===== src/rtl/fcpu_pkg.sv =====
// Shared CDB definitions: field widths and the packed {tag, data} record.
// The tag/data offsets are common to the arbiter, reservation stations and ROB.
package fcpu_pkg;

  localparam int RSV_ID_W = 6;
  localparam int DATA_W   = 32;
  localparam int CDB_W    = RSV_ID_W + DATA_W;

  typedef struct packed {
    logic [RSV_ID_W-1:0] tag;
    logic [DATA_W-1:0]   data;
  } cdb_t;

endpackage


===== src/rtl/cdb_src_fifo.sv =====
// Per-source result FIFO for the CDB arbiter.
// Pointers carry a wrap bit so full and empty are distinguishable without a counter.
module cdb_src_fifo
  import fcpu_pkg::*;
#(
  parameter int  DEPTH_W = 2,
  parameter type entry_t = cdb_t
) (
  input  logic   clk,
  input  logic   nrst,
  input  logic   push_i,
  input  entry_t push_data_i,
  input  logic   pop_i,
  input  logic   flush_i,
  output logic   full_o,
  output logic   empty_o,
  output entry_t head_o
);

  localparam int DEPTH = 1 << DEPTH_W;
  localparam int PTR_W = DEPTH_W + 1;

  logic [PTR_W-1:0] wr_q, wr_d;
  logic [PTR_W-1:0] rd_q, rd_d;
  entry_t           mem_q [DEPTH];
  logic             do_push;
  logic             do_pop;

  assign full_o  = (wr_q[DEPTH_W] != rd_q[DEPTH_W]) &&
                   (wr_q[DEPTH_W-1:0] == rd_q[DEPTH_W-1:0]);
  assign empty_o = (wr_q == rd_q);
  assign head_o  = mem_q[rd_q[DEPTH_W-1:0]];

  // Flush wins over both push and pop in the same cycle.
  assign do_push = push_i && !full_o && !flush_i;
  assign do_pop  = pop_i && !empty_o && !flush_i;

  always_comb begin
    wr_d = wr_q;
    rd_d = rd_q;
    if (flush_i) begin
      wr_d = '0;
      rd_d = '0;
    end else begin
      if (do_push) wr_d = wr_q + PTR_W'(1);
      if (do_pop)  rd_d = rd_q + PTR_W'(1);
    end
  end

  always_ff @(posedge clk or negedge nrst) begin
    if (!nrst) begin
      wr_q <= '0;
      rd_q <= '0;
    end else begin
      wr_q <= wr_d;
      rd_q <= rd_d;
    end
  end

  always_ff @(posedge clk) begin
    if (do_push) mem_q[wr_q[DEPTH_W-1:0]] <= push_data_i;
  end

endmodule


===== src/rtl/cdb_arbiter.sv =====
// CDB producer: buffers N_SOURCES FU result streams and broadcasts one per cycle, round-robin.
// Optional `CDB_BYPASS_EN lets a winner with an empty FIFO skip it (1-cycle latency).
module cdb_arbiter
  import fcpu_pkg::*;
#(
  parameter  int N_SOURCES    = 4,
  parameter  int FIFO_DEPTH_W = 2,
  localparam int SRC_W        = (N_SOURCES > 1) ? $clog2(N_SOURCES) : 1
) (
  input  logic                         clk,
  input  logic                         nrst,
  input  logic [N_SOURCES-1:0]         src_valid,
  input  logic [N_SOURCES*RSV_ID_W-1:0] src_tag,
  input  logic [N_SOURCES*DATA_W-1:0]  src_data,
  output logic [N_SOURCES-1:0]         src_ready,
  input  logic                         i_flush,
  output logic                         cdb_valid,
  output logic [CDB_W-1:0]             cdb,
  output logic [SRC_W-1:0]             cdb_src
);

  cdb_t                 src_ent [N_SOURCES];
  cdb_t                 head    [N_SOURCES];
  logic [N_SOURCES-1:0] full;
  logic [N_SOURCES-1:0] empty;
  logic [N_SOURCES-1:0] accept;
  logic [N_SOURCES-1:0] req;
  logic [N_SOURCES-1:0] grant;
  logic [N_SOURCES-1:0] push;
  logic [N_SOURCES-1:0] pop;

  logic                 ready_en_q;
  logic [SRC_W-1:0]     rr_ptr_q, rr_ptr_d;
  logic [SRC_W-1:0]     gnt_idx;
  logic                 any_gnt;
  logic                 cdb_valid_q, cdb_valid_d;
  cdb_t                 cdb_q, cdb_d;
  logic [SRC_W-1:0]     cdb_src_q, cdb_src_d;

  for (genvar i = 0; i < N_SOURCES; i++) begin : g_src
    assign src_ent[i].tag  = src_tag[i*RSV_ID_W +: RSV_ID_W];
    assign src_ent[i].data = src_data[i*DATA_W +: DATA_W];

    // Ready depends only on registered state, so a same-cycle pop never frees a slot.
    assign src_ready[i] = ready_en_q && !full[i];
    assign accept[i]    = src_valid[i] && src_ready[i];

`ifdef CDB_BYPASS_EN
    assign req[i]  = !empty[i] || accept[i];
    assign push[i] = accept[i] && !i_flush && !(grant[i] && empty[i]);
`else
    assign req[i]  = !empty[i];
    assign push[i] = accept[i] && !i_flush;
`endif
    assign pop[i]  = grant[i] && !empty[i] && !i_flush;

    cdb_src_fifo #(
      .DEPTH_W (FIFO_DEPTH_W),
      .entry_t (cdb_t)
    ) u_fifo (
      .clk         (clk),
      .nrst        (nrst),
      .push_i      (push[i]),
      .push_data_i (src_ent[i]),
      .pop_i       (pop[i]),
      .flush_i     (i_flush),
      .full_o      (full[i]),
      .empty_o     (empty[i]),
      .head_o      (head[i])
    );
  end

  // First requester at or after rr_ptr, wrapping.
  always_comb begin
    int               idx;
    logic [SRC_W-1:0] sel;
    grant   = '0;
    gnt_idx = '0;
    any_gnt = 1'b0;
    idx     = 0;
    sel     = '0;
    for (int k = 0; k < N_SOURCES; k++) begin
      idx = int'(rr_ptr_q) + k;
      if (idx >= N_SOURCES) idx = idx - N_SOURCES;
      sel = SRC_W'(idx);
      if (!any_gnt && req[sel]) begin
        any_gnt    = 1'b1;
        gnt_idx    = sel;
        grant[sel] = 1'b1;
      end
    end
  end

  always_comb begin
    rr_ptr_d    = rr_ptr_q;
    cdb_valid_d = 1'b0;
    cdb_d       = cdb_q;
    cdb_src_d   = cdb_src_q;
    if (any_gnt && !i_flush) begin
      cdb_valid_d = 1'b1;
      cdb_src_d   = gnt_idx;
      rr_ptr_d    = (gnt_idx == SRC_W'(N_SOURCES-1)) ? '0 : gnt_idx + SRC_W'(1);
`ifdef CDB_BYPASS_EN
      cdb_d       = empty[gnt_idx] ? src_ent[gnt_idx] : head[gnt_idx];
`else
      cdb_d       = head[gnt_idx];
`endif
    end
  end

  always_ff @(posedge clk or negedge nrst) begin
    if (!nrst) begin
      ready_en_q  <= 1'b0;
      rr_ptr_q    <= '0;
      cdb_valid_q <= 1'b0;
      cdb_q       <= '0;
      cdb_src_q   <= '0;
    end else begin
      ready_en_q  <= 1'b1;
      rr_ptr_q    <= rr_ptr_d;
      cdb_valid_q <= cdb_valid_d;
      cdb_q       <= cdb_d;
      cdb_src_q   <= cdb_src_d;
    end
  end

  assign cdb_valid = cdb_valid_q;
  assign cdb       = cdb_q;
  assign cdb_src   = cdb_src_q;

endmodule


===== config.mk =====
export PLATFORM = asap7
export DESIGN_NAME = cdb_arbiter
export DESIGN_NICKNAME = d
export VERILOG_FILES = /design/src/rtl/fcpu_pkg.sv /design/src/rtl/cdb_src_fifo.sv /design/src/rtl/cdb_arbiter.sv
export SDC_FILE = /design/constraint.sdc
export NUM_CORES = 1
export LEC_CHECK = 0
export ABC_AREA = 1
export BUFFER_PORTS_ARGS = -buffer_cell BUFx2_ASAP7_75t_R
export CAP_MARGIN = 10
export CORE_ASPECT_RATIO = 1.1
export CORE_MARGIN = 1
export CORE_UTILIZATION = 50
export CORNER = TC
export CTS_CLUSTER_SIZE = 16
export DETAILED_ROUTE_END_ITERATION = 12
export PLACE_DENSITY = 0.69
export SYNTH_ARGS = -nofsm -noshare
export SYNTH_HDL_FRONTEND = slang
export SYNTH_HIERARCHICAL = 1
export SYNTH_MINIMUM_KEEP_SIZE = 0
export SYNTH_SLANG_ARGS = --single-unit

===== constraint.sdc =====
# times in ps, capacitances in fF
create_clock -name clk -period 925 [get_ports clk]
set_input_delay 138.75 -clock clk [delete_from_list [all_inputs] [get_ports clk]]
set_output_delay 138.75 -clock clk [all_outputs]
set_load 0.5 [all_outputs]

**Word level (Yosys, flattened, before mapping)**

Memories as Yosys holds them, arrays and structs flattened.
Cells that the tools add are included.

- Memories kept: 4
- Register bits: 68
- Logic and storage cells: 193
- Input port bits: 159
- Bits in latches: 0
- Output and inout bits: 45
- ROM bits: 0
- Memory bits (writable): 608

- Div/mod/pow operators: 0
- $lt $le $gt $ge: 13
- Multipliers: 0
- Mux-type cells: 61
- Bitwise gates (word level): 4
- Reductions and logical operators: 68
- Shift operators: 0
- Eq/ne operators: 13
- Add/sub/neg operators: 16

Memories:

| memory | words | width | rd ports | clocked after memory_dff | write ports | RTL line | source |
|---|---|---|---|---|---|---|---|
| g_src[0].u_fifo.mem_q | 4 | 38 | 1 | 0 | 1 | cdb_src_fifo.sv:25 | `entry_t mem_q [DEPTH];` |
| g_src[1].u_fifo.mem_q | 4 | 38 | 1 | 0 | 1 | cdb_src_fifo.sv:25 |  |
| g_src[2].u_fifo.mem_q | 4 | 38 | 1 | 0 | 1 | cdb_src_fifo.sv:25 |  |
| g_src[3].u_fifo.mem_q | 4 | 38 | 1 | 0 | 1 | cdb_src_fifo.sv:25 |  |

Operators by type and width:

| operator | count |
|---|---|
| $bmux 38 s2 | 1 |
| $mux 38 | 2 |
| $logic_and 1x1->1 | 48 |
| $mux 3 | 16 |
| $add 3x1->3 const B | 8 |
| $mux 1 | 21 |
| $mux 2 | 9 |
| $mux 4 | 4 |
| $reduce_bool 2->1 | 8 |
| $eq 3x3->1 | 4 |
| $ge 3x3->1 const B | 4 |
| $logic_not 1->1 | 12 |
| $lt 2x3->1 const B | 4 |
| $or 4x4->4 | 3 |
| $bmux 1 s2 | 4 |
| $demux 1 s2 | 4 |
| $eq 2x2->1 | 4 |
| $ge 2x1->1 const B | 4 |
| $sub 2x1->2 const B | 4 |
| $add 2x2->3 const B | 2 |
| $ne 1x1->1 | 4 |
| $add 2x1->3 const B | 1 |
| $ge 2x3->1 const B | 1 |
| $not 2->3 | 1 |
| other kinds (2) | 2 |

**Longest topological paths before layout**

Gate-level depths: netlist of the first run.

- Word-level depth: 20
- Depth in mapped cells: 17
- Mapped depth without buffers: 16

**Modules after synthesis**

The synthesis of the first run kept the hierarchy.

Modules (own cells, without submodules):

| module | sequential area each (µm²) | cells each | area each (µm²) | times used |
|---|---|---|---|---|
| cdb_src_fifo at g_src[1].u_fifo ... | 46.598 | 1099 | 142.199 | 2 |
| cdb_src_fifo at g_src[0].u_fifo | 46.598 | 1099 | 142.038 | 1 |
| cdb_src_fifo at g_src[3].u_fifo | 46.598 | 1099 | 141.995 | 1 |
| cdb_arbiter | 16.680 | 585 | 66.077 | 1 |

**Least setup slack after synthesis of the first run**

No wires, ideal clock.

- Kind: register to register
- Start: register g_src[2].u_fifo.wr_q[1]
- End: register g_src[2].u_fifo.rd_q[1]
- Data arrival time: 394.5 ps
- Path slack: 506.4 ps
- Required time: 900.9 ps
- Cell stages (with the launch flop): 16
- Period minus slack after synthesis: 418.6 ps
- Library setup time: 24.1 ps
- Path buffers: 1
- Path through: DFFASRHQNx1 -> BUFx4f -> XNOR2x1 -> NAND2x2 -> NOR2x1 -> NAND2x1 -> AOI22x1 -> AOI21x1 -> AND2x2 -> AND3x1 -> OAI21x1 -> INVx1 -> INVx1 -> AOI21x1 -> NAND2x1 -> AOI21x1

- Cells in the longest elaborated chain, start to end: 19
- Elaborated cells between the ends (all ways): 31
- Those cells by class: 1 x eq/ne; 15 x mux; 3 x bitwise; 12 x reduce/logical

Ends and longest elaborated chain:

| element | RTL line | source |
|---|---|---|
| from (decl) | cdb_src_fifo.sv:23 | `logic [PTR_W-1:0] wr_q, wr_d;` |
| from (signal assigned) | cdb_src_fifo.sv:55 | `wr_q <= wr_d;` |
| $eq 3x3->1 (*) | cdb_src_fifo.sv:31 | `assign empty_o = (wr_q == rd_q);` |
| named net empty[2] | cdb_arbiter.sv:25 | `logic [N_SOURCES-1:0] empty;` |
| $logic_not 1->1 (*) | cdb_arbiter.sv:52, cdb_arbiter.sv:55 |  |
| $bmux 1 s2 | cdb_arbiter.sv:86 | `if (!any_gnt && req[sel]) begin` |
| $mux 1 (implied by the code) | cdb_arbiter.sv:86 |  |
| $mux 1 | cdb_arbiter.sv:86 |  |
| $logic_not 1->1 | cdb_arbiter.sv:86 |  |
| $logic_and 1x1->1 | cdb_arbiter.sv:86 |  |
| [... 3 more ...] | - |  |
| $mux 1 | cdb_arbiter.sv:86 |  |
| $logic_not 1->1 | cdb_arbiter.sv:86 |  |
| $logic_and 1x1->1 | cdb_arbiter.sv:86 |  |
| $mux 4 | cdb_arbiter.sv:86 |  |
| $logic_and 1x1->1 (*) (2 in a row) | cdb_arbiter.sv:55 | `assign pop[i] = grant[i] && !empty[i] && !i_flush;` |
| named net pop[2] | cdb_arbiter.sv:30 | `logic [N_SOURCES-1:0] pop;` |
| $logic_and 1x1->1 (*) (2 in a row) | cdb_src_fifo.sv:36 | `assign do_pop = pop_i && !empty_o && !flush_i;` |
| $reduce_bool 2->1 (no source line) (*) | - |  |
| to (signal assigned) | cdb_src_fifo.sv:56 | `rd_q <= rd_d;` |
| to (decl) | cdb_src_fifo.sv:24 | `logic [PTR_W-1:0] rd_q, rd_d;` |

Mark *: on every way through the listed nets, which the timed path passes. The rest lies on a longest branch. The select of a mux whose other input is x is not followed.
A chain may end at the register's enable or synchronous reset.

**Worst setup path after layout of the first run**

- Start: register g_src[0].u_fifo.rd_q[1]
- End: register cdb_q (netlist bit cdb[17])

- Cells in the longest elaborated chain, start to end: 18
- Elaborated cells between the ends (all ways): 30
- Those cells by class: 1 x eq/ne; 19 x mux; 1 x bitwise; 8 x reduce/logical; 1 x memory

Ends and longest elaborated chain:

| element | RTL line | source |
|---|---|---|
| from (decl) | cdb_src_fifo.sv:24 |  |
| from (signal assigned) | cdb_src_fifo.sv:56 |  |
| $eq 3x3->1 (*) | cdb_src_fifo.sv:31 |  |
| named net empty[0] | cdb_arbiter.sv:25 |  |
| $logic_not 1->1 (*) | cdb_arbiter.sv:52 | `assign req[i] = !empty[i];` |
| $bmux 1 s2 | cdb_arbiter.sv:86 |  |
| $mux 1 (implied by the code) | cdb_arbiter.sv:86 |  |
| $mux 1 | cdb_arbiter.sv:86 |  |
| $logic_not 1->1 | cdb_arbiter.sv:86 |  |
| $logic_and 1x1->1 | cdb_arbiter.sv:86 |  |
| [... 2 more ...] | - |  |
| $logic_and 1x1->1 | cdb_arbiter.sv:86 |  |
| $mux 1 | cdb_arbiter.sv:86 |  |
| $logic_not 1->1 | cdb_arbiter.sv:86 |  |
| $logic_and 1x1->1 | cdb_arbiter.sv:86 |  |
| $mux 2 | cdb_arbiter.sv:86 |  |
| $not 2->3 (implied by the code) | cdb_arbiter.sv:106 | `cdb_d = head[gnt_idx];` |
| $bmux 38 s2 | cdb_arbiter.sv:106 |  |
| $mux 38 (implied by the code) (2 in a row) | cdb_arbiter.sv:106 |  |
| to (signal assigned) | cdb_arbiter.sv:116 | `cdb_q <= '0;` |
| to (signal assigned) | cdb_arbiter.sv:122 | `cdb_q <= cdb_d;` |
| to (decl) | cdb_arbiter.sv:37 | `cdb_t cdb_q, cdb_d;` |

Marks and branches as above.

==> flow_metrics.py, run 1 <==
metrics = {
    "timing": {
        "totalNegativeSetupSlack_ps": 0,
        "finClkSkew_ps": 11.5,
        "fin_crit_sh": 0.666,
        "maxSlewViolCount": 59,
        "max_slew_margin": -0.0469,
        "rsz0062_at_grt": "no",
        "final_hold_viol_count": 0,
        "finalSetupViolations": 0,
        "fmax_mhz": 1620,
        "layout_min_cycle_time_ps": 616,
        "tightest_slew_ps": 335,
    },
    "critical_path": {
        "critPathCaptureType": "flop",
        "cp-start-kind": "flop",
        "path_buf_inv": 2,
        "critPathKind": "flop to flop",
        "required_ps": 1005,
        "path_cells": "BUFx3 > XNOR2x1 > NAND2x2 > NOR2x1 > NAND2x1 > NAND2x1 > NAND2x1 > AOI21x1 > AOI21x1 > NAND2x1 > BUFx3 > AND2x2 > AOI21x1 > NAND2x1",
        "crit_family": "simple AND/OR/NAND/NOR gates",
        "worst_path_most_repeated_cell": "NAND2x1",
        "cp_slowest_cell": "AND2x2",
        "cp_slowest_stage_delay_ps": 108,
        "arrival_ps": 697,
        "crit_fanout": 43,
    },
    "clocking": {
        "cts_tree": "done",
        "clkSinkCount": 676,
        "cts_buffer_depth": 3,
        "cts_max_level": 2,
        "clock_latency_ps": 106,
        "path_clk_slew_ps": 15,
        "cts_buffers": 48,
        "cts_resized": 0,
        "cts-hold-fix-buffers": 0,
        "cts_setup_buffers": 0,
        "cts_root_buffer": "BUFx8",
    },
    "flow_run": {
        "drv_cap": 0,
    },
    "synth": {
        "synth.most_common_cell": "INVx1",
        "ys_warn_count": 36,
        "synth_fa_ha_area_frac": 0,
        "synth-xor-area-share": 0.00795,
        "syn_area_um2": 635,
        "synth_simple_gate_area_frac": 0.327,
        "synth-async-reset-ratio": 0.101,
        "synth_comb_area_leader": "simple AND/OR/NAND/NOR gates",
        "synth_area_leaders": "DFFHQNx1 (28%), NAND3x1 (16%), OAI21x1 (12%)",
        "synth_cell_types": 34,
        "ys_seq_elements": 676,
        "yosysTopAreaCell": "DFFHQNx1",
        "synth_common_cells": "INVx1 (737), NAND2x1 (703), OAI21x1 (658), NAND3x1 (639), DFFHQNx1 (608)",
        "yosysTopAreaCellShare": 0.279,
        "yosysSeqAreaShare": 0.320,
        "synth-compound-area-share": 0.211,
        "syn_inst": 4981,
        "postSynthAreaPerCell_um2": 0.127,
        "synth_flop_cell": "DFFHQNx1",
    },
    "placement": {
        "dp_hpwl_um": 9020,
        "numPlacedInstances": 5115,
        "place_congestion": 0.590,
        "io_buffers": 203,
    },
    "hold_path": {
        "hp-class": "input pin to asynchronous set/reset pin",
    },
    "finish": {
        "final_nets": 4983,
        "num_antenna_cells": 0,
        "area_delta_synth_final_pct": 0.244,
        "final_layout_size_suffix_gt1_frac": 0.113,
        "fin_cells": 5183,
    },
    "detailed_routing": {
        "route.detailed.drc": 0,
        "num_vias": 40100,
        "avgViaCountPerCell": 7.73,
        "drtIter0Drc": 724,
        "post_drt_wl_per_cell_um": 2.71,
        "drt_wl_total_um": 14000,
        "ant_nets": 0,
        "drtPass1Iterations": 6,
    },
    "die": {
        "rows": 138,
        "core_area_um2": 1260,
        "die_w_um": 36.0,
        "io_pins": 204,
        "dieArea_um2": 1420,
        "die_y_um": 39.4,
        "start_util": 0.502,
    },
    "power": {
        "power_leakage_nw": 501,
        "ir_drop_uv": 4170,
        "power_density_nw_per_um2": 4700,
    },
    "global_routing": {
        "grt_usage": 0.116,
        "grt_overflow": 0,
        "grt_max_degree": 154,
        "grt_pass1_wl_um": 20600,
        "grt_pass1_vias": 35100,
    },
    "status": {
        "violations": "max-slew violations",
        "status": "finished, violations left",
    },
}
==> layout by cell type (no fill, tap or decap), drive strengths merged, types with 13 or more instances in the layout <==
master,synthesis,final
BUF,543,334
XNOR2,13,13
NAND2,795,795
INV,746,746
XOR2,17,17
AOI21,84,84
OR2,42,42
AND2,32,32
AO22,152,152
DFFASRHQN,68,68
AO21,307,307
TIEHI,5,69
NOR2,255,255
OAI21,658,658
DFFHQN,608,608
NAND3,640,640
==> per-layer routing <==
metal | wire (um) | vias up | GRT usage | part of all wire
M4 | 1390 | 240 | 0.0303 | 0.099
M2 | 5160 | 22600 | 0.268 | 0.37
M7 | 0 | - | 0 | 0
M3 | 7030 | 1995 | 0.242 | 0.50
M1 | - | 15300 | - | -
M5 | 466 | 0 | 0.0256 | 0.033
M6 | 0 | 0 | 0 | 0
==> final timing paths <==
| kind | slack (ps) | cells past startpoint | from | endpoint |
|---|---|---|---|---|
| worst min register to register | 61 | 3 | g_src[1].u_fifo/mem_q[2][19]$_DFFE_PP_ | g_src[1].u_fifo/mem_q[2][19]$_DFFE_PP_ |
| min in group clk | 61 | 3 | g_src[1].u_fifo/mem_q[2][19]$_DFFE_PP_ | g_src[1].u_fifo/mem_q[2][19]$_DFFE_PP_ |
| max in group asynchronous | 760 | 2 | nrst | cdb[2]$_DFFE_PN0P_ |
| worst max-delay path | 309 | 14 | g_src[0].u_fifo/rd_q[1]$_DFFE_PN0P_ | cdb[17]$_DFFE_PN0P_ |
| worst min-delay path | 33 | 1 | nrst | g_src[0].u_fifo/rd_q[0]$_DFFE_PN0P_ |
| worst max register to register | 309 | 14 | g_src[0].u_fifo/rd_q[1]$_DFFE_PN0P_ | cdb[17]$_DFFE_PN0P_ |
==> layout make-up <==
type                       count  area, um^2
fill                        6554         628
multi-input combinational   3011         346
sequential                   676         203
inverter                     746        33.0
timing repair buffer         272        24.1
clock buffer                  62        15.9
tap                          346        10.1
tie                           69        3.02
clock inverter                 1       0.321
==> per-stage QoR <==
| stage | worst slack (ps) | total power (W) | instance area [um^2] | utilization | hold WS, ps |
|---|---|---|---|---|---|
| 6_report | 309 | 0.00299 | 636 | 0.503 | 33.3 |
| 5_1_grt | 288 | 0.00308 | 636 | 0.503 | 25.4 |
| 4_1_cts | 314 | 0.00299 | 634 | 0.502 | 24.7 |
| 3_5_place_dp | 314 | 0.00233 | 618 | 0.489 | 60.8 |
| 3_3_place_gp | 283 | 0.00232 | 617 | 0.489 | 60.5 |
| 2_1_floorplan | 506 | 0.00219 | 637 | - | 56.2 |
==> report_power, final <==
| part | switching [W] | total (W) | internal, W |
|---|---|---|---|
| registers | 0.0000628 | 0.00111 | 0.00104 |
| clock network | 0.000317 | 0.000675 | 0.000358 |
| logic | 0.000776 | 0.00121 | 0.000432 |
| total | 0.00116 | 0.00299 | 0.00183 |
==> flip-flops by register name, summed over array words and instances, names as in the netlist <==
| register | count |
|---|---|
| cdb_valid | 1 |
| g_src.u_fifo/wr_q | 12 |
| g_src.u_fifo/rd_q | 12 |
| g_src.u_fifo/mem_q | 608 |
| ready_en_q | 1 |
| cdb | 38 |
| cdb_src | 2 |
| rr_ptr_q | 2 |
==> cells by family (layout without fill, tap and decap cells) <==
logic type / after synthesis / after routing
other: 5 / 69
DFF: 676 / 676
AOI/OAI and AO/OA: 1207 / 1207
and+or+nand+nor: 1774 / 1774
buffers and inverters: 1289 / 1081
xor gates and xnor gates: 30 / 30
No activity file was read; power rests on OpenSTA's default activity.
==> run 2, diff against run 1 <==
- ABC_AREA: 1 -> 0
- PLACE_DENSITY: 0.69 -> 0.72
- clock period: 925 -> 523 ps (I/O delays scaled with it)
==> run 2 against run 1 <==
Compared with the run above:
- the flow now finishes without violations
- hold slack lost 27 ps
- routed wire length is 11% lower
- clock-buffer cell count unchanged
- synthesized area decreased by 22%
- sequential power grew 86%
- first-iteration DRC count is 16% higher
- critical endpoint is now cdb[35]$_DFFE_PN0P_
==> flow_metrics.py, run 2 <==
metrics = {
    "power": {
        "ir_drop_uv": 3250,
        "power_density_nw_per_um2": 8030,
        "power_leakage_nw": 486,
        "power_w": 0.00420,
    },
    "hold_path": {
        "hold_path_end": "g_src[1].u_fifo/mem_q[2][15]$_DFFE_PP_",
        "min_from": "src_data[47]",
        "hp-class": "input pin to flop",
        "min_path_cells": 3,
    },
    "clocking": {
        "cts_resized": 0,
        "clkSinkCount": 676,
        "cts-hold-fix-buffers": 64,
        "cts_tree": "done",
        "clock_latency_ps": 105,
        "cts_buffer_depth": 3,
        "cts_max_level": 2,
        "cts_root_buffer": "BUFx8",
        "path_clk_slew_ps": 15,
        "cts_setup_buffers": 0,
        "cts_buffers": 48,
    },
    "synth": {
        "syn_area_um2": 496,
        "synth_cell_types": 42,
        "synth_simple_gate_area_frac": 0.186,
        "synth_area_leaders": "DFFHQNx1 (36%), AO21x1 (7.0%), NAND2x1 (6.9%)",
        "postSynthAreaPerCell_um2": 0.131,
        "synth_flop_cell": "DFFHQNx1",
        "synth.most_common_cell": "DFFHQNx1",
        "synth_common_cells": "DFFHQNx1 (608), AO21x1 (398), NAND2x1 (389), INVx1 (375), BUFx2 (265)",
        "ys_seq_elements": 676,
        "yosysSeqAreaShare": 0.409,
        "synth-xor-area-share": 0.00811,
        "syn_inst": 3784,
        "synth_fa_ha_area_frac": 0,
        "yosysTopAreaCell": "DFFHQNx1",
        "yosysTopAreaCellShare": 0.357,
        "synth-compound-area-share": 0.301,
        "synth-async-reset-ratio": 0.101,
        "ys_warn_count": 36,
        "synth_comb_area_leader": "compound AO/OA/AOI/OAI gates",
    },
    "detailed_routing": {
        "routed-wl-m3_um": 6060,
        "drtIter0Drc": 837,
        "avgViaCountPerCell": 8.57,
        "drt_wl_total_um": 12500,
        "route.detailed.drc": 0,
        "drtPass1Iterations": 4,
        "wl_m2_um": 4470,
        "post_drt_wl_per_cell_um": 2.96,
        "ant_nets": 0,
        "num_vias": 36200,
        "m4_length_um": 1630,
    },
    "timing": {
        "layout_min_cycle_time_ps": 489,
        "final_hold_viol_count": 0,
        "fin_crit_sh": 0.935,
        "rsz0062_at_grt": "no",
        "finalSetupViolations": 0,
        "fmax_mhz": 2040,
        "max_slew_margin": 0.0134,
        "totalNegativeSetupSlack_ps": 0,
        "maxSlewViolCount": 0,
        "worst_slack_ps": 33.8,
        "tightest_slew_ps": 316,
        "finClkSkew_ps": 12.6,
    },
    "critical_path": {
        "ff2ff_path_depth": 9,
        "required_ps": 612,
        "critPathCaptureType": "flop",
        "arrival_ps": 578,
        "rrSetupSlack_ps": 34,
        "cp_slowest_stage_delay_ps": 89,
        "cp-start-kind": "flop",
        "critPathKind": "flop to flop",
        "r2r-end": "cdb[35]$_DFFE_PN0P_",
        "path_cells": "XNOR2x1 > AND3x1 > BUFx3 > AND2x2 > AND3x1 > OR2x2 > INVx3 > AND2x2 > AO222x2",
        "crit_fanout": 29,
        "r2r_start": "g_src[0].u_fifo/wr_q[1]$_DFFE_PN0P_",
        "cp_slowest_cell": "DFFASRHQNx1",
    },
    "die": {
        "dieArea_um2": 1120,
        "core_area_um2": 987,
        "die_w_um": 32.0,
        "io_pins": 204,
        "start_util": 0.503,
        "die_y_um": 35.0,
        "rows": 122,
    },
    "finish": {
        "area_delta_synth_final_pct": 5.53,
        "final_nets": 4067,
        "final_common_cell": "DFFHQNx1",
        "final-seq-area_um2": 203,
        "fillers": 5148,
        "largest_reg_flops": 608,
        "final_cell_mix": "DFFHQNx1 (608), AO21x1 (397), NAND2x1 (389)",
        "num_antenna_cells": 0,
        "final_layout_size_suffix_gt1_frac": 0.278,
        "multi_input_comb_area_um2": 245,
        "fin_cells": 4229,
    },
    "flow_run": {
        "drv_cap": 0,
    },
    "placement": {
        "io_buffers": 203,
        "place_congestion": 0.592,
        "place_ws_ps": 51.8,
        "numPlacedInstances": 4098,
        "dp_hpwl_um": 8140,
    },
    "global_routing": {
        "grt_pass1_vias": 31100,
        "grt_max_degree": 119,
        "grt_pass1_wl_um": 18400,
        "grt_overflow": 0,
        "grt_usage": 0.129,
    },
    "status": {
        "status": "completed",
    },
}
run 2: kinds of logic (layout without fill, tap and decap cells):
family / Yosys count / in the layout
AO/OA/AOI/OAI: 1308 / 1308
AND/OR/NAND/NOR: 1030 / 1030
buffers and inverters: 740 / 815
flip-flops: 676 / 676
XOR/XNOR: 25 / 25
other: 5 / 69
run 2: through the flow:
stage          cell area (um^2)  utilization  hold WS [ps]
2_1_floorplan               499            -          49.4
3_3_place_gp                502        0.509          50.4
3_5_place_dp                502        0.509          51.0
4_1_cts                     523        0.530        0.0122
5_1_grt                     524        0.531         0.159
6_report                    524        0.531          6.80
run 2: how the worst max path moves through the flow:
stage,startpoint,end,depth (start not counted)
6_report,g_src[0].u_fifo/wr_q[1]$_DFFE_PN0P_,cdb[35]$_DFFE_PN0P_,9
4_1_cts,g_src[0].u_fifo/wr_q[1]$_DFFE_PN0P_,cdb[29]$_DFFE_PN0P_,9
2_1_floorplan,g_src[2].u_fifo/wr_q[0]$_DFFE_PN0P_,g_src[2].u_fifo/mem_q[3][17]$_DFFE_PP_,14
5_1_grt,g_src[0].u_fifo/wr_q[1]$_DFFE_PN0P_,cdb[35]$_DFFE_PN0P_,9
3_5_place_dp,g_src[0].u_fifo/wr_q[1]$_DFFE_PN0P_,cdb[29]$_DFFE_PN0P_,9
3_3_place_gp,g_src[0].u_fifo/wr_q[1]$_DFFE_PN0P_,cdb[35]$_DFFE_PN0P_,9
run 2: area by class of cell:
class / instances / area share
multi-input cells: 2363 / 0.469
flip-flops and latches: 676 / 0.388
clock buffers: 62 / 0.0300
repair buffers: 370 / 0.0570
tie cells: 69 / 0.00576
inverters: 380 / 0.0321
clock inverters: 3 / 0.00167
well taps: 306 / 0.0170
run 2: routing by layer:
layer / up-vias / GRT usage / share of wire
M7: - / 0 / 0
M6: 0 / 0 / 0.000080
M5: 2 / 0.0232 / 0.027
M4: 267 / 0.0353 / 0.13
M3: 2630 / 0.259 / 0.48
M2: 20100 / 0.311 / 0.36
M1: 13200 / - / -
run 2: worst max-delay path, delay by kind of cell, from the launching register on:
family,cells,cell delay (ps)
XOR/XNOR,1,42
flip-flops,1,89
AND/OR/NAND/NOR,5,208
buffers and inverters,2,65
AO/OA/AOI/OAI,1,63
run 2: power by group:
part           switching (W)  internal [W]  total (W)
Clock               0.000563      0.000627    0.00119
Sequential          0.000166       0.00189    0.00206
Combinational       0.000457      0.000498   0.000955
==> run 3, diff against run 2 <==
- clock period: 523 -> 440 ps (I/O delays scaled with it)
==> run 3 against run 2 <==
Compared with the run above:
- final area grew 1.6%
- via count up 0.50%
- die area unchanged
- largest power group unchanged
==> flow_metrics.py, run 3 (same netlist as run 2, synthesis figures left out) <==
metrics = {
    "status": {
        "status": "completed",
    },
    "timing": {
        "maxSlewViolCount": 0,
        "max_slew_margin": 0.110,
        "finalSetupViolations": 0,
        "rsz0062_at_grt": "no",
        "tightest_slew_ps": 285,
        "finClkSkew_ps": 10.3,
        "fmax_mhz": 2350,
        "totalNegativeSetupSlack_ps": 0,
        "layout_min_cycle_time_ps": 425,
        "fin_crit_sh": 0.967,
        "final_hold_viol_count": 0,
    },
    "hold_path": {
        "hp-class": "input pin to flop",
        "hold_path_end": "g_src[1].u_fifo/mem_q[0][7]$_DFFE_PP_",
        "min_path_cells": 4,
        "min_from": "src_data[39]",
    },
    "finish": {
        "num_antenna_cells": 0,
        "final_cell_mix": "DFFHQNx1 (608), AO21x1 (397), NAND2x1 (389)",
        "largest_reg_flops": 608,
        "area_delta_synth_final_pct": 7.17,
        "final_common_cell": "DFFHQNx1",
        "fin_util": 0.539,
        "final_layout_size_suffix_gt1_frac": 0.296,
        "fillers": 5184,
        "design_area_um2": 532,
        "final_nets": 4171,
    },
    "flow_run": {
        "drv_cap": 0,
    },
    "clocking": {
        "clkSinkCount": 676,
        "cts_setup_buffers": 0,
        "cts_root_buffer": "BUFx8",
        "path_clk_slew_ps": 15,
        "cts_buffer_depth": 3,
        "cts_buffers": 48,
        "cts_tree": "done",
        "clock_latency_ps": 102,
        "cts_max_level": 2,
        "cts_resized": 0,
    },
    "critical_path": {
        "required_ps": 529,
        "critPathCaptureType": "flop",
        "path_cells": "XOR2x2 > OR3x2 > INVx3 > NOR2x1 > AND3x1 > INVx1 > OR4x1 > BUFx3 > OR3x1 > OA21x2",
        "cp_slowest_stage_delay_ps": 83,
        "crit_family": "simple AND/OR/NAND/NOR gates",
        "path_buf_inv": 3,
        "rrSetupSlack_ps": 15,
        "arrival_ps": 514,
        "crit_start": "g_src[2].u_fifo/wr_q[1]$_DFFE_PN0P_",
        "ff2ff_path_depth": 10,
        "cp_slowest_cell": "DFFASRHQNx1",
        "critPathKind": "flop to flop",
        "crit_fanout": 38,
        "cp-start-kind": "flop",
        "r2r_start": "g_src[2].u_fifo/wr_q[1]$_DFFE_PN0P_",
        "r2r-end": "g_src[2].u_fifo/mem_q[3][9]$_DFFE_PP_",
    },
    "placement": {
        "io_buffers": 203,
        "dp_hpwl_um": 8210,
        "place_congestion": 0.593,
        "placed_area_um2": 504,
    },
    "detailed_routing": {
        "num_vias": 36400,
        "drtIter0Drc": 991,
        "post_drt_wl_per_cell_um": 2.85,
        "drt_wl_total_um": 12300,
        "route.detailed.drc": 0,
        "avgViaCountPerCell": 8.41,
        "drtPass1Iterations": 6,
        "ant_nets": 0,
    },
    "power": {
        "power_density_nw_per_um2": 9410,
        "power_leakage_nw": 496,
        "power_w": 0.00501,
        "ir_drop_uv": 3880,
    },
    "global_routing": {
        "grt_pass1_wl_um": 18200,
        "grt_usage": 0.128,
        "grt_overflow": 0,
        "grt_pass1_vias": 31200,
        "grt_max_degree": 119,
    },
    "die": {
        "die_y_um": 35.0,
        "rows": 122,
        "start_util": 0.503,
        "io_pins": 204,
        "core_area_um2": 987,
        "dieArea_um2": 1120,
        "die_w_um": 32.0,
    },
}
[run 3: worst max-delay path by stage]
stage                                                         to  slack (ps)  cells after the start
after CTS                 g_src[1].u_fifo/mem_q[0][23]$_DFFE_PP_          24                      9
final                      g_src[2].u_fifo/mem_q[3][9]$_DFFE_PP_          15                     10
after floorplan           g_src[2].u_fifo/mem_q[3][17]$_DFFE_PP_           5                     14
after global placement     g_src[1].u_fifo/mem_q[3][7]$_DFFE_PP_          34                      9
after global routing      g_src[2].u_fifo/mem_q[3][10]$_DFFE_PP_           8                     10
after detailed placement   g_src[2].u_fifo/mem_q[3][1]$_DFFE_PP_          32                     10
[run 3: layout make-up]
| cell class | instances | area (um^2) | share of cell area |
|---|---|---|---|
| flip-flops and latches | 676 | 203 | 0.382 |
| clock buffers | 63 | 16.1 | 0.0303 |
| inverters | 380 | 16.8 | 0.0316 |
| clock inverters | 1 | 0.321 | 0.000603 |
| multi-input cells | 2363 | 245 | 0.462 |
| well taps | 306 | 8.92 | 0.0168 |
| repair buffers | 474 | 38.1 | 0.0717 |
| tie cells | 69 | 3.02 | 0.00567 |
[run 3: per-stage QoR]
stage | hold WS (ps) | setup WS [ps] | std cells
final | 9.76 | 14.7 | 4332
after global routing | 3.58 | 7.70 | 4332
after CTS | 0.243 | 23.8 | 4332
after detailed placement | 50.9 | 32.1 | 4113
after global placement | 50.4 | 34.0 | 4113
after floorplan | 44.8 | 5.09 | 3848
[run 3: layer usage]
metal	GRT usage	routed length (um)	up-vias
M1	-	-	13400
M2	0.304	4310	20300
M3	0.265	6170	2435
M4	0.0269	1530	251
M5	0.0225	316	2
M6	0	0	2
M7	0.000838	9	-
[run 3: tightest hold or removal path: cells and delay by family]
| family | cells | cell delay [ps] |
|---|---|---|
| buf+inv | 2 | 35 |
| simple gates | 1 | 12 |
| compound gates | 1 | 9 |
[run 3: report_power, final]
group	switching [W]	internal, W
logic	0.000540	0.000607
clock network	0.000652	0.000761
registers	0.000196	0.00225
total	0.00139	0.00362
[run 3: repair_timing]
| action | 4_1_cts | 5_1_grt |
|---|---|---|
| hold buffers | 155 | 0 |
| endpoints found under the setup margin | 0 | 0 |
| endpoints found under the hold margin | 372 | 0 |
